===== config.mk =====
export PLATFORM = ihp-sg13g2
export DESIGN_NAME = eq_req_arbiter_flat
export DESIGN_NICKNAME = d
export VERILOG_FILES = /design/src/rtl/eq_req_arbiter_if.sv /design/src/rtl/eq_req_arbiter.sv /design/src/flat_wrapper.sv
export SDC_FILE = /design/constraint.sdc
export NUM_CORES = 1
export LEC_CHECK = 0
export ABC_AREA = 0
export BUFFER_PORTS_ARGS = -buffer_cell sg13g2_buf_2
export CAP_MARGIN = 20
export CORE_MARGIN = 22
export CORE_UTILIZATION = 45
export CTS_BUF_LIST = sg13g2_buf_16
export CTS_CLUSTER_DIAMETER = 150
export DETAILED_ROUTE_END_ITERATION = 6
export PLACE_DENSITY = 0.84
export SLEW_MARGIN = 15
export SYNTH_ARGS = -nofsm -noshare
export SYNTH_HDL_FRONTEND = slang
export SYNTH_SLANG_ARGS = --single-unit

===== constraint.sdc =====
create_clock -name clk -period 1.55 [get_ports clk]
set_clock_uncertainty 0.1 [all_clocks]
set_input_delay 0.155 -clock clk [delete_from_list [all_inputs] [get_ports clk]]
set_output_delay 0.155 -clock clk [all_outputs]
set_load 0.01 [all_outputs]

===== src/rtl/eq_req_arbiter_if.sv =====
// Request/datapath/response bundle for eq_req_arbiter. The slave modport is the
// arbiter's view; master is the view of the clients plus the datapath instance.
interface eq_req_arbiter_if #(
  parameter int WIDTH   = 8,
  parameter int NUM_REQ = 4
);
  localparam int IDW = (NUM_REQ > 1) ? $clog2(NUM_REQ) : 1;
  localparam int QW  = 2 * WIDTH + 4;

  logic                     en_i;
  logic [NUM_REQ-1:0]       req_valid_i;
  logic [NUM_REQ-1:0]       req_ready_o;
  logic [NUM_REQ*WIDTH-1:0] req_a_i;
  logic [NUM_REQ*WIDTH-1:0] req_b_i;
  logic [NUM_REQ*WIDTH-1:0] req_c_i;
  logic [NUM_REQ*WIDTH-1:0] req_d_i;
  logic                     dp_valid_o;
  logic [WIDTH-1:0]         dp_a_o;
  logic [WIDTH-1:0]         dp_b_o;
  logic [WIDTH-1:0]         dp_c_o;
  logic [WIDTH-1:0]         dp_d_o;
  logic                     dp_valid_i;
  logic [QW-1:0]            dp_q_i;
  logic                     rsp_valid_o;
  logic [IDW-1:0]           rsp_id_o;
  logic [QW-1:0]            rsp_q_o;
  logic                     busy_o;
  logic                     err_o;

  // Handshake: a request transfers in any cycle where req_valid_i[i] and
  // req_ready_o[i] are both high; ready is at most one-hot and never waits on valid
  // from the datapath side.
  modport slave (
    input  en_i, req_valid_i, req_a_i, req_b_i, req_c_i, req_d_i, dp_valid_i, dp_q_i,
    output req_ready_o, dp_valid_o, dp_a_o, dp_b_o, dp_c_o, dp_d_o,
    output rsp_valid_o, rsp_id_o, rsp_q_o, busy_o, err_o
  );

  modport master (
    output en_i, req_valid_i, req_a_i, req_b_i, req_c_i, req_d_i, dp_valid_i, dp_q_i,
    input  req_ready_o, dp_valid_o, dp_a_o, dp_b_o, dp_c_o, dp_d_o,
    input  rsp_valid_o, rsp_id_o, rsp_q_o, busy_o, err_o
  );
endinterface


===== src/rtl/eq_req_arbiter.sv =====
// Round-robin front end sharing one equation datapath between NUM_REQ clients;
// a tag pipe matched to the datapath latency routes each result back to its client.
module eq_req_arbiter #(
  parameter int WIDTH   = 8,
  parameter int NUM_REQ = 4,
  parameter int LATENCY = 3
) (
  input logic              clk,
  input logic              rst,
  eq_req_arbiter_if.slave  bus
);
  localparam int IDW = (NUM_REQ > 1) ? $clog2(NUM_REQ) : 1;
  localparam int QW  = 2 * WIDTH + 4;

  logic [IDW-1:0]     ptr_q, ptr_d;
  logic [IDW-1:0]     grant_id, idx_c;
  logic               grant_vld;
  logic [NUM_REQ-1:0] ready;
  logic               xfer;
  logic [WIDTH-1:0]   sel_a, sel_b, sel_c, sel_d;

  logic               dp_valid_q;
  logic [WIDTH-1:0]   dp_a_q, dp_b_q, dp_c_q, dp_d_q;
  logic [IDW-1:0]     issue_id_q;

  logic [LATENCY-1:0] tag_v_q;
  logic [IDW-1:0]     tag_id_q [LATENCY];

  logic               rsp_fire;
  logic               rsp_valid_q;
  logic [IDW-1:0]     rsp_id_q;
  logic [QW-1:0]      rsp_q_q;
  logic               err_q;

  // Search starts just above the last winner so every client gets a turn.
  always_comb begin
    grant_vld = 1'b0;
    grant_id  = '0;
    idx_c     = '0;
    ready     = '0;
    if (bus.en_i) begin
      for (int k = 1; k <= NUM_REQ; k++) begin
        idx_c = IDW'((int'(ptr_q) + k) % NUM_REQ);
        if (!grant_vld && bus.req_valid_i[idx_c]) begin
          grant_vld = 1'b1;
          grant_id  = idx_c;
        end
      end
    end
    if (grant_vld) ready[grant_id] = 1'b1;
  end

  always_comb begin
    xfer  = |(ready & bus.req_valid_i);
    ptr_d = xfer ? grant_id : ptr_q;
    sel_a = bus.req_a_i[int'(grant_id)*WIDTH +: WIDTH];
    sel_b = bus.req_b_i[int'(grant_id)*WIDTH +: WIDTH];
    sel_c = bus.req_c_i[int'(grant_id)*WIDTH +: WIDTH];
    sel_d = bus.req_d_i[int'(grant_id)*WIDTH +: WIDTH];
    rsp_fire = bus.dp_valid_i & tag_v_q[LATENCY-1];
  end

  always_ff @(posedge clk or posedge rst) begin
    if (rst) begin
      ptr_q       <= IDW'(NUM_REQ - 1);
      dp_valid_q  <= 1'b0;
      dp_a_q      <= '0;
      dp_b_q      <= '0;
      dp_c_q      <= '0;
      dp_d_q      <= '0;
      issue_id_q  <= '0;
      tag_v_q     <= '0;
      for (int i = 0; i < LATENCY; i++) tag_id_q[i] <= '0;
      rsp_valid_q <= 1'b0;
      rsp_id_q    <= '0;
      rsp_q_q     <= '0;
      err_q       <= 1'b0;
    end else begin
      ptr_q      <= ptr_d;
      dp_valid_q <= xfer;
      if (xfer) begin
        dp_a_q     <= sel_a;
        dp_b_q     <= sel_b;
        dp_c_q     <= sel_c;
        dp_d_q     <= sel_d;
        issue_id_q <= grant_id;
      end
      // Stage 0 follows the issue register, so the last stage lines up with dp_valid_i.
      tag_v_q[0]  <= dp_valid_q;
      tag_id_q[0] <= issue_id_q;
      for (int i = 1; i < LATENCY; i++) begin
        tag_v_q[i]  <= tag_v_q[i-1];
        tag_id_q[i] <= tag_id_q[i-1];
      end
      rsp_valid_q <= rsp_fire;
      if (rsp_fire) begin
        rsp_id_q <= tag_id_q[LATENCY-1];
        rsp_q_q  <= bus.dp_q_i;
      end
      if (bus.dp_valid_i != tag_v_q[LATENCY-1]) err_q <= 1'b1;
    end
  end

  assign bus.req_ready_o = ready;
  assign bus.dp_valid_o  = dp_valid_q;
  assign bus.dp_a_o      = dp_a_q;
  assign bus.dp_b_o      = dp_b_q;
  assign bus.dp_c_o      = dp_c_q;
  assign bus.dp_d_o      = dp_d_q;
  assign bus.rsp_valid_o = rsp_valid_q;
  assign bus.rsp_id_o    = rsp_id_q;
  assign bus.rsp_q_o     = rsp_q_q;
  assign bus.busy_o      = dp_valid_q | (|tag_v_q) | rsp_valid_q;
  assign bus.err_o       = err_q;
endmodule


===== src/flat_wrapper.sv =====
// flat-port wrapper written by rule: the top's interface ports become plain ports
module eq_req_arbiter_flat 
#(
  parameter int WIDTH   = 8,
  parameter int NUM_REQ = 4,
  parameter int LATENCY = 3
)
  (clk, rst, bus_en_i, bus_req_valid_i, bus_req_a_i, bus_req_b_i, bus_req_c_i, bus_req_d_i, bus_dp_valid_i, bus_dp_q_i, bus_req_ready_o, bus_dp_valid_o, bus_dp_a_o, bus_dp_b_o, bus_dp_c_o, bus_dp_d_o, bus_rsp_valid_o, bus_rsp_id_o, bus_rsp_q_o, bus_busy_o, bus_err_o);
  eq_req_arbiter_if #(.WIDTH(WIDTH), .NUM_REQ(NUM_REQ)) bus_i ();
  input logic clk;
  input logic rst;
  input wire logic [$bits(bus_i.en_i)-1:0] bus_en_i;
  input wire logic [$bits(bus_i.req_valid_i)-1:0] bus_req_valid_i;
  input wire logic [$bits(bus_i.req_a_i)-1:0] bus_req_a_i;
  input wire logic [$bits(bus_i.req_b_i)-1:0] bus_req_b_i;
  input wire logic [$bits(bus_i.req_c_i)-1:0] bus_req_c_i;
  input wire logic [$bits(bus_i.req_d_i)-1:0] bus_req_d_i;
  input wire logic [$bits(bus_i.dp_valid_i)-1:0] bus_dp_valid_i;
  input wire logic [$bits(bus_i.dp_q_i)-1:0] bus_dp_q_i;
  output wire logic [$bits(bus_i.req_ready_o)-1:0] bus_req_ready_o;
  output wire logic [$bits(bus_i.dp_valid_o)-1:0] bus_dp_valid_o;
  output wire logic [$bits(bus_i.dp_a_o)-1:0] bus_dp_a_o;
  output wire logic [$bits(bus_i.dp_b_o)-1:0] bus_dp_b_o;
  output wire logic [$bits(bus_i.dp_c_o)-1:0] bus_dp_c_o;
  output wire logic [$bits(bus_i.dp_d_o)-1:0] bus_dp_d_o;
  output wire logic [$bits(bus_i.rsp_valid_o)-1:0] bus_rsp_valid_o;
  output wire logic [$bits(bus_i.rsp_id_o)-1:0] bus_rsp_id_o;
  output wire logic [$bits(bus_i.rsp_q_o)-1:0] bus_rsp_q_o;
  output wire logic [$bits(bus_i.busy_o)-1:0] bus_busy_o;
  output wire logic [$bits(bus_i.err_o)-1:0] bus_err_o;
  assign bus_i.en_i = bus_en_i;
  assign bus_i.req_valid_i = bus_req_valid_i;
  assign bus_i.req_a_i = bus_req_a_i;
  assign bus_i.req_b_i = bus_req_b_i;
  assign bus_i.req_c_i = bus_req_c_i;
  assign bus_i.req_d_i = bus_req_d_i;
  assign bus_i.dp_valid_i = bus_dp_valid_i;
  assign bus_i.dp_q_i = bus_dp_q_i;
  assign bus_req_ready_o = bus_i.req_ready_o;
  assign bus_dp_valid_o = bus_i.dp_valid_o;
  assign bus_dp_a_o = bus_i.dp_a_o;
  assign bus_dp_b_o = bus_i.dp_b_o;
  assign bus_dp_c_o = bus_i.dp_c_o;
  assign bus_dp_d_o = bus_i.dp_d_o;
  assign bus_rsp_valid_o = bus_i.rsp_valid_o;
  assign bus_rsp_id_o = bus_i.rsp_id_o;
  assign bus_rsp_q_o = bus_i.rsp_q_o;
  assign bus_busy_o = bus_i.busy_o;
  assign bus_err_o = bus_i.err_o;
  eq_req_arbiter #(.WIDTH(WIDTH), .NUM_REQ(NUM_REQ), .LATENCY(LATENCY)) u_core (.clk(clk), .rst(rst), .bus(bus_i));
endmodule

; ---- Yosys cells after proc, flatten, opt, wreduce, memory -nomap -nowiden
; Index checks and enable logic that the tools add are counted.
[classes]
addsub = 4
mux = 24
eq_ne = 1
n_bitwise = 4
reduce_logical = 9
shift = 4
magnitude_cmp = 6
[ops]
columns = operator, n
row1 = variable part select 32 x 6 -> 8 bit, 4
row2 = < comparator 2 x 3 -> 1 bit (second input constant), 5
row3 = 2-to-1 mux 1 bit, 13
row4 = 2-to-1 mux 2 bit, 5
row5 = binary-select mux 1 bit (select 2 bit), 4
row6 = adder 2 x 1 -> 2 bit (second input constant), 2
row7 = adder 2 bit (second input constant), 2
row8 = AND 4 bit, 1
row9 = logical AND 1 bit, 4
row10 = 2-to-1 mux 4 bit, 1
row11 = OR reduction 4 bit, 1
row12 = logical NOT 1 bit, 3
row13 = OR reduction 3 bit, 1
row14 = demux 1 bit (select 2 bit), 1
row15 = greater-or-equal comparator 2 x 1 -> 1 bit (second input constant), 1
row16 = bitwise OR 1 bit, 2
row17 = AND 1 bit, 1
row18 = != test 1 bit, 1
[totals]
out_inout_bits = 62
wordCells = 67
ff_bits = 70

; ---- Logic depth before layout (Yosys ltp)
; Gate-level depths: netlist of run 1.
[logic_depth]
ltp_word = 24
depth_mapped = 10
depth_no_buf = 6

; ---- Worst setup path before layout of run 1
; Ideal clock, no wire load.
[synth_path]
kind = register -> register
from = reg u_core.ptr_q[0]
to = reg u_core.dp_a_q[0] (netlist: u_core.bus.dp_a_o[0])
setup_time_ns = 0.127
path_stages_with_launch = 11
path_slack_ns = 0.224
arrival_time_ns = 1.099
t_required_ns = 1.323
period_less_slack_ns = 1.326
n_path_buf = 5
cell_sequence = dfrbpq_1 buf_8 and2_1 buf_8 or3_1 buf_4 a21oi_2 buf_8 buf_8 mux2_1 a22oi_1
[synth_via]
elab_chain_cells = 24
word_cells_on_any_way = 40
[synth_lines]
columns = item, line_no
row1 = "start, declared", eq_req_arbiter.sv:15  ; logic [IDW-1:0] ptr_q, ptr_d;
row2 = "start signal, assigned", eq_req_arbiter.sv:65  ; ptr_q <= IDW'(NUM_REQ - 1);
row3 = "start signal, assigned", eq_req_arbiter.sv:79  ; ptr_q <= ptr_d;
row4 = adder 2 x 1 -> 2 bit, eq_req_arbiter.sv:43  ; idx_c = IDW'((int'(ptr_q) + k) % NUM_REQ);
row5 = binary-select mux 1 bit (select 2 bit), eq_req_arbiter.sv:44  ; if (!grant_vld && bus.req_valid_i[idx_c]) begin
row6 = 2-to-1 mux 1 bit (not written as such), eq_req_arbiter.sv:44
row7 = 2-to-1 mux 1 bit, eq_req_arbiter.sv:44
row8 = 2-to-1 mux 1 bit, eq_req_arbiter.sv:41  ; if (bus.en_i) begin
row9 = logical NOT 1 bit, eq_req_arbiter.sv:44
row10 = logical AND 1 bit, eq_req_arbiter.sv:44
row11 = 2-to-1 mux 1 bit, eq_req_arbiter.sv:44
row12 = (+8 left out), --
row13 = 2-to-1 mux 2 bit, eq_req_arbiter.sv:41
row14 = < comparator 2 x 3 -> 1 bit (not written as such) or greater-or-equal comparator 2 x 1 -> 1 bit (tied branches), eq_req_arbiter.sv:50  ; if (grant_vld) ready[grant_id] = 1'b1;
row15 = logical AND 1 bit (not written as such), eq_req_arbiter.sv:50
row16 = 2-to-1 mux 1 bit (not written as such), eq_req_arbiter.sv:50
row17 = demux 1 bit (select 2 bit), eq_req_arbiter.sv:50
row18 = 2-to-1 mux 4 bit, eq_req_arbiter.sv:50
row19 = AND 4 bit, eq_req_arbiter.sv:54  ; xfer = |(ready & bus.req_valid_i);
row20 = OR reduction 4 bit, eq_req_arbiter.sv:54
row21 = "end signal, assigned", eq_req_arbiter.sv:82  ; dp_a_q <= sel_a;
row22 = "end, declared", eq_req_arbiter.sv:23  ; logic [WIDTH-1:0] dp_a_q, dp_b_q, dp_c_q, dp_d_q;
; Parallel ways exist; a longest one is shown, timed or not. The select of a mux whose other input is x is not followed.
; A chain may end at the register's enable or synchronous reset.

; ---- Worst setup path after layout of run 1
[layout_path]
from = reg u_core.ptr_q[1]
to = out bus_req_ready_o[2]
[layout_via]
elab_chain_cells = 22
word_cells_on_any_way = 37
[layout_lines]
columns = item, line_no
row1 = adder 2 x 1 -> 2 bit, eq_req_arbiter.sv:43
row2 = binary-select mux 1 bit (select 2 bit), eq_req_arbiter.sv:44
row3 = 2-to-1 mux 1 bit (not written as such), eq_req_arbiter.sv:44
row4 = 2-to-1 mux 1 bit, eq_req_arbiter.sv:44
row5 = 2-to-1 mux 1 bit, eq_req_arbiter.sv:41
row6 = logical NOT 1 bit, eq_req_arbiter.sv:44
row7 = logical AND 1 bit, eq_req_arbiter.sv:44
row8 = 2-to-1 mux 1 bit, eq_req_arbiter.sv:44
row9 = (+6 left out), --
row10 = logical AND 1 bit, eq_req_arbiter.sv:44
row11 = 2-to-1 mux 2 bit, eq_req_arbiter.sv:44
row12 = 2-to-1 mux 2 bit, eq_req_arbiter.sv:41
row13 = < comparator 2 x 3 -> 1 bit (not written as such) or greater-or-equal comparator 2 x 1 -> 1 bit (tied branches), eq_req_arbiter.sv:50
row14 = logical AND 1 bit (not written as such), eq_req_arbiter.sv:50
row15 = 2-to-1 mux 1 bit (not written as such), eq_req_arbiter.sv:50
row16 = demux 1 bit (select 2 bit), eq_req_arbiter.sv:50
row17 = 2-to-1 mux 4 bit *, eq_req_arbiter.sv:50
row18 = "end, declared", flat_wrapper.sv:20  ; output wire logic [$bits(bus_i.req_ready_o)-1:0] bus_req_ready_o;
; Every way passes the cells marked *; elsewhere a longest branch is shown, timed or not. The select of a mux whose other input is x is not followed.

==> results.yml, run 1 <==
detailed_routing:
  number_of_search_and_repair_iterations_in_the_first_detailed_routing_pass: 4
  first_iter_violations: 269
  route.detailed.vias_per_inst: 6.288
  ant_nets: 0
  avgRoutedWirePerCell_um: 33.05
  routed_wl_um: 23570
  drc_errors: 0
  via_count: 4483
finish:
  final_layout_size_suffix_gt1_frac: 0.3633
  postLayoutCellArea_um2: 10420
  final_net_count: 861
  area_overhead_of_the_layout_relative_to_synthesis_pct: 34.16
  insertedDiodeCount: 0
  layout.filler_cells: 832
clock_network:
  htree_levels: 4
  cts_hold_buf: 0
  clockRootBuffer: "sg13g2_buf_16"
  cts_sinks: 70
  worstSkewPairLatency_ps: 210
  clkTransAtPathRegs_ps: 20
  tritoncts_buffer_count: 17
  deepest_clock_path_buffer_count: 2
  tritoncts: "done"
setup_path:
  regToRegStartpoint: "u_core.ptr_q[0]"
  critPathLaunchType: "register"
  data_required_time_of_the_worst_path_ps: 1290
  rrSetupSlack_ps: 110
  worst_r2r_endpoint: "u_core.bus.dp_a_o[7]"
  worst_r2r_path_depth: 8
  path_class: "register to primary output"
  setup.worst_path.end_class: "primary output"
  cp.arrival_ps: 1250
  critical_path_fanout_max: 7
global_routing:
  grt_max_degree: 17
  grt_pass1_vias: 4378
  first_pass_grt_wire_length_um: 34260
  grtUsageTotal: 0.1012
  antenna_found_initial: 0
  overflow: 0
power_and_ir_drop:
  p_total_w: 0.006611
  cellPowerDensity_nw_per_um2: 634.5
  power_switching_share: 0.2236
  proportion_of_power_drawn_by_the_clock_network: 0.342
  power.net_switching_w: 0.001478
  total_leakage_power_nw: 490.9
  peakVddDrop_mv: 13.81
  internal-power_w: 0.005132
  sequentialPowerShare: 0.447
  comb_power_share: 0.211
die:
  fp-row-count: 34
  floorplan.initialDensity: 0.4611
  floorplan.die_area_um2: 30750
  die-height_um: 175.4
  core_area_um2: 16840
  tap-cell-count: 0
  floorplan.die.width_um: 175.4
  num_io_pins: 218
timing:
  timing_hold_violations_final: 0
  hold_ws_ps: 36.25
  worstMarginPinSlew_ps: 258.5
  setup_viol: 0
  fanout_violations: 1
  final_min_period_over_clock_period: 0.9723
  relSlewSlack: 0.8969
  report.final.slew_viol_count: 0
  max_freq_mhz: 663.5
  period_needed_ps: 1507
synthesis:
  yosys-top-cells-count: "70 x sg13g2_dfrbpq_1, 48 x sg13g2_mux2_1, 39 x sg13g2_nand3_1"
  synthDistinctLibCells: 28
  netlist_instances: 434
  synth_top_cells_by_area: "sg13g2_dfrbpq_1 44%, sg13g2_mux2_1 11%, sg13g2_buf_8 5.2%, sg13g2_a221oi_1 5.0%, sg13g2_nand3_1 4.6%"
  synth_area_um2: 7766
  synth_most_common_cell: "sg13g2_dfrbpq_1"
  yosys_warnings: 1
  synth_sequential_area_ratio: 0.4416
  syn_area_per_cell_um2: 17.89
  postSynthRegisterBits: 70
  synth_fp_nets: 590
  yosys.area.top_type_share: 0.4416
  ys_dominant_reg_cell: "sg13g2_dfrbpq_1"
  synth_top_area_cell: "sg13g2_dfrbpq_1"
outcome:
  violations: "max-fanout violations"
  outcome: "complete, but fails checks"
worst_hold_path:
  hold_path_depth: 2
  hold_start: "bus_dp_q_i[6]"
  hold-path-endpoint: "u_core.bus.rsp_q_o[6]"
  hold_class: "primary input to register"
placement:
  gp_weighted_congestion: 0.6392
  post_dp_cell_area_um2: 9555
  io_buffers: 217
  dp_hpwl_um: 19040
flow_run:
  max_cap_violations: 0
metrics by stage:
stage	worst slack [ps]	util	instances	setup TNS, ps
after floorplan	224.2	-	434	0
after global placement	71.14	0.5673	683	0
after detailed placement	-18.23	0.5673	683	-18.23
after CTS	24.48	0.6173	711	0
after global routing	-12.96	0.6186	713	-17.67
final	42.92	0.6186	713	0
per-layer routing:
| layer | global-route usage | wire length (um) | up-vias |
|---|---|---|---|
| Metal4 | 0 | 926 | 4 |
| Metal2 | 0.2689 | 12580 | 2104 |
| Metal3 | 0.1500 | 10030 | 192 |
| Metal1 | - | - | 2183 |
| Metal5 | 0 | 30 | - |
sequential cells by signal (all words and copies together) (netlist names), 3 cells and up:
name and count:
u_core.bus.rsp_q_o 20, u_core.bus.dp_b_o 8, u_core.tag_id_q 6, u_core.bus.dp_a_o 8, u_core.bus.dp_c_o 8, u_core.bus.dp_d_o 8
u_core.tag_v_q 3
power groups by stage:
| stage | sequential [W] | clock, W | combinational [W] |
|---|---|---|---|
| finish | 0.00296 | 0.00226 | 0.00139 |
| CTS | 0.00295 | 0.00229 | 0.00138 |
| detailed placement | 0.00296 | 0 | 0.00135 |
| floorplan | 0.00299 | 0 | 0.000874 |
| global route | 0.00298 | 0.00235 | 0.00150 |
| global placement | 0.00295 | 0 | 0.00131 |
repair_timing:
action | in CTS | in global routing
gates cloned | 0 | 0
endpoints found under the setup margin | 2 | 19
pin swaps | 1 | 4
setup buffers | 1 | 3
gates resized for setup | 3 | 4
endpoints found under the hold margin | 0 | 0
area by class of cell:
class / instances / area [um^2] / share of cell area
Sequential cell: 70 / 3431 / 0.3293
Timing Repair Buffer: 302 / 2671 / 0.2564
Inverter: 37 / 203.2 / 0.01951
Multi-Input combinational cell: 277 / 3288 / 0.3156
Clock buffer: 17 / 771.1 / 0.07402
Clock inverter: 10 / 54.43 / 0.005225
cells by family after synthesis:
kind of cell,Yosys count,synth area share
AO/OA/AOI/OAI,97,0.1415
buffers and inverters,87,0.1360
flip-flops,70,0.4416
multiplexers,48,0.1122
AND/OR/NAND/NOR,132,0.1687
cells in the final DEF (no fill, tap or decap), drive strengths merged, types with 2 or more instances in the layout:
cell type and n:
buf 319, mux2 48, nand4 18, o21ai 27, nor2 6, a21o 3, a22oi 28, nor4 2
nor2b 9, or2 4, a21oi 12, nand3 39, dfrbpq 70, nand2 11, and2 11, a221oi 27
nand2b 2, nand3b 26, inv 47, nor3 3
critical path, cell delays in order, from the launching register on:
cell and delay, ps:
sg13g2_dfrbpq_1 230, sg13g2_buf_2 120, sg13g2_nand3b_1 170, sg13g2_a21oi_2 130, sg13g2_buf_8 100, sg13g2_buf_2 110, sg13g2_and2_1 100, sg13g2_buf_2 80
worst max-delay path by stage:
stage / startpoint / endpoint / slack, ps / cells past startpoint
2_1_floorplan: u_core.ptr_q[0] / u_core.bus.dp_a_o[0] / 220 / 10
3_3_place_gp: bus_req_valid_i[0] / u_core.bus.dp_b_o[3] / 70 / 9
3_5_place_dp: bus_req_valid_i[0] / u_core.bus.dp_b_o[5] / -20 / 9
4_1_cts: u_core.ptr_q[0] / bus_req_ready_o[3] / 20 / 6
5_1_grt: u_core.ptr_q[1] / bus_req_ready_o[2] / -10 / 7
6_report: u_core.ptr_q[1] / bus_req_ready_o[2] / 40 / 7
Note: power is estimated with default switching activity, not from simulation.
==> inputs of run 2 (changes only) <==
ABC_AREA = 1   (was 0)
CORE_UTILIZATION = 49   (was 45)
PLACE_DENSITY = 0.88   (was 0.84)
clock period = 1.5 ns   (was 1.55 ns; I/O delays follow)
==> results.yml, run 2 <==
outcome:
  outcome: "complete, but fails checks"
  violations: "max-fanout violations, negative setup slack"
finish:
  insertedDiodeCount: 0
  mostFrequentLayoutCell: "sg13g2_buf_2"
  largest_register_ffs: 20
  most_used_cells_in_the_layout_excluding_fill_and_tap_cells: "231 x sg13g2_buf_2, 98 x sg13g2_nand3_1, 69 x sg13g2_dfrbpq_1"
  finish.cell_count_without_fillers: 801
  area_overhead_of_the_layout_relative_to_synthesis_pct: 59.02
  final_net_count: 949
  layout.filler_cells: 522
  fin_util: 0.7963
  final_layout_size_suffix_gt1_frac: 0.5156
synthesis:
  synth_top_area_cell: "sg13g2_dfrbpq_1"
  postSynthRegisterBits: 70
  synthDistinctLibCells: 26
  synth_most_common_cell: "sg13g2_nand3_1"
  syn_area_per_cell_um2: 15.74
  yosys.area.top_type_share: 0.4608
  yosys_warnings: 1
  synth_area_um2: 7443
  synth_top_cells_by_area: "sg13g2_dfrbpq_1 46%, sg13g2_nand3_1 12%, sg13g2_nor2b_1 8.0%, sg13g2_mux2_1 5.4%, sg13g2_nand2_1 3.9%"
  synth_sequential_area_ratio: 0.4608
  synth_fp_nets: 629
  yosys-top-cells-count: "98 x sg13g2_nand3_1, 70 x sg13g2_dfrbpq_1, 66 x sg13g2_nor2b_1"
  netlist_instances: 473
  ys_dominant_reg_cell: "sg13g2_dfrbpq_1"
setup_path:
  critical_path_buf_inv_count: 5
  setup.worst_path.end_class: "register"
  crit_slowest_cell: "sg13g2_dfrbpq_2"
  data_required_time_of_the_worst_path_ps: 1470
  cp_common_cell: "sg13g2_nand2_2"
  critical_path.cell_chain: "buf_8 > xor2_1 > buf_1 > nand2_2 > a21oi_2 > nor2_2 > nand2_2 > nand2_2 > nor2_2 > buf_8 > buf_16 > buf_1 > a21oi_2 > nor2b_2 > nor2b_1"
  critPathLaunchType: "register"
  cp.arrival_ps: 1830
  path_class: "register to register"
  critical_path_s_largest_stage_delay_ps: 220
  critical_path_fanout_max: 4
  crit_family: "simple AND/OR/NAND/NOR gates"
clock_network:
  htree_levels: 4
  tritoncts_buffer_count: 17
  clockRootBuffer: "sg13g2_buf_16"
  deepest_clock_path_buffer_count: 2
  tritoncts: "done"
  worstSkewPairLatency_ps: 210
  cts_sinks: 70
  clkTransAtPathRegs_ps: 30
global_routing:
  overflow: 0
  first_pass_grt_wire_length_um: 35500
  grt_max_degree: 17
  grtUsageTotal: 0.1152
  antenna_found_initial: 0
  grt_pass1_vias: 4715
detailed_routing:
  first_iter_violations: 310
  number_of_search_and_repair_iterations_in_the_first_detailed_routing_pass: 4
  drc_errors: 0
  via_count: 4892
  route.detailed.vias_per_inst: 6.107
  ant_nets: 0
  routed_wl_um: 26870
  avgRoutedWirePerCell_um: 33.55
timing:
  fanout_violations: 1
  hold_ws_ps: 39.92
  max_freq_mhz: 538.4
  relSlewSlack: 0.9034
  period_needed_ps: 1857
  timing_hold_violations_final: 0
  setup_repair_after_global_routing_missed_its_margin: "true"
  finalWorstSetupSlack_ps: -357.4
  final.setup.tns_ps: -10400
  setup_viol: 40
  report.final.slew_viol_count: 0
  worstMarginPinSlew_ps: 242.3
  final_min_period_over_clock_period: 1.238
die:
  die-height_um: 167.2
  core_area_um2: 14860
  num_io_pins: 218
  fp-row-count: 32
  floorplan.die_area_um2: 27970
  tap-cell-count: 0
  floorplan.initialDensity: 0.5007
  floorplan.die.width_um: 167.2
placement:
  io_buffers: 217
  dp_hpwl_um: 18840
  dp.cells: 745
  gp_weighted_congestion: 0.6333
power_and_ir_drop:
  total_leakage_power_nw: 333.6
  cellPowerDensity_nw_per_um2: 1070
  peakVddDrop_mv: 15.76
flow_run:
  max_cap_violations: 0
worst_hold_path:
  hold_class: "primary input to register"
==> run 2: changes by cell type in the layout (fill, tap and decap cells not counted), moves of 23 or more <==
cell	previous run	this run
sg13g2_a221oi_1	27	0
sg13g2_inv_1	46	20
sg13g2_nor2b_1	7	47
sg13g2_nand2b_1	2	32
sg13g2_buf_1	69	46
sg13g2_mux2_1	48	22
sg13g2_a22oi_1	28	0
sg13g2_nand3b_1	26	0
sg13g2_o21ai_1	27	1
sg13g2_buf_8	2	34
sg13g2_nand2_2	0	39
sg13g2_nand3_1	39	98
sg13g2_nor2b_2	2	30
==> run 2: cells by family (layout without fill, tap and decap cells) <==
group / count (synthesis) / in the layout / synth area share
and+or+nand+nor: 307 / 307 / 0.3725
DFF: 70 / 70 / 0.4608
buffers and inverters: 44 / 372 / 0.06826
xor gates and xnor gates: 2 / 2 / 0.003901
AOI/OAI and AO/OA: 28 / 28 / 0.04096
muxes: 22 / 22 / 0.05363
==> run 2: path summary, 6_finish.rpt <==
check | slack (ps) | from | depth (start not counted) | end
min in group asynchronous | 90 | rst | 2 | u_core.bus.rsp_q_o[15]
max in group asynchronous | 730 | rst | 5 | u_core.bus.dp_c_o[0]
setup reg to reg | -360 | u_core.ptr_q[0] | 15 | u_core.bus.dp_d_o[4]
hold reg to reg | 90 | u_core.tag_id_q[2] | 0 | u_core.tag_id_q[0]
hold / removal | 40 | bus_dp_q_i[17] | 2 | u_core.bus.rsp_q_o[17]
setup / recovery | -360 | u_core.ptr_q[0] | 15 | u_core.bus.dp_d_o[4]
==> run 2: per-stage QoR <==
step	total power, W	area [um^2]	setup WS, ps
3_5_place_dp	0.008405	9974	-166.3
6_report	0.01267	11840	-357.4
3_3_place_gp	0.008217	9974	-79.59
5_1_grt	0.01316	11840	-400.3
4_1_cts	0.01146	11270	-172.5
2_1_floorplan	0.006385	7444	66.39
==> run 2: layer usage <==
metal   GRT usage  wire length, um  vias to the layer above
Metal1          -                -                     2269
Metal2     0.2842            12540                     2252
Metal3     0.1739            11270                      369
Metal4    0.01788             3038                        2
Metal5          0               22                        -
==> run 2: power breakdown <==
part           internal (W)  total [W]  switching (W)
Sequential          0.00353    0.00380       0.000268
Combinational       0.00347    0.00654        0.00307
Clock               0.00165    0.00232       0.000671
==> run 2: worst register-to-register path, stage by stage (launching register included) <==
cell and delay [ps]:
sg13g2_dfrbpq_2 220, sg13g2_buf_8 90, sg13g2_xor2_1 140, sg13g2_buf_1 120
sg13g2_nand2_2 80, sg13g2_a21oi_2 110, sg13g2_nor2_2 70, sg13g2_nand2_2 50
sg13g2_nand2_2 80, sg13g2_nor2_2 130, sg13g2_buf_8 120, sg13g2_buf_16 70
sg13g2_buf_1 90, sg13g2_a21oi_2 60, sg13g2_nor2b_2 90, sg13g2_nor2b_1 100
==> run 2: final cells by class <==
cell class	instances	area (um^2)	share of cell area
Timing Repair Buffer	329	3739	0.3160
Clock buffer	17	771.1	0.06515
Inverter	16	128.8	0.01088
Sequential cell	70	3431	0.2899
Clock inverter	10	54.43	0.004599
Multi-Input combinational cell	359	3710	0.3135
==> run 2: what timing repair did <==
item | 4_1_cts | 5_1_grt
hold buffers | 0 | 0
setup endpoints to repair | 40 | 38
gates resized for setup | 58 | 71
pin swaps | 23 | 19
gates cloned | 0 | 0
setup buffers | 21 | 14
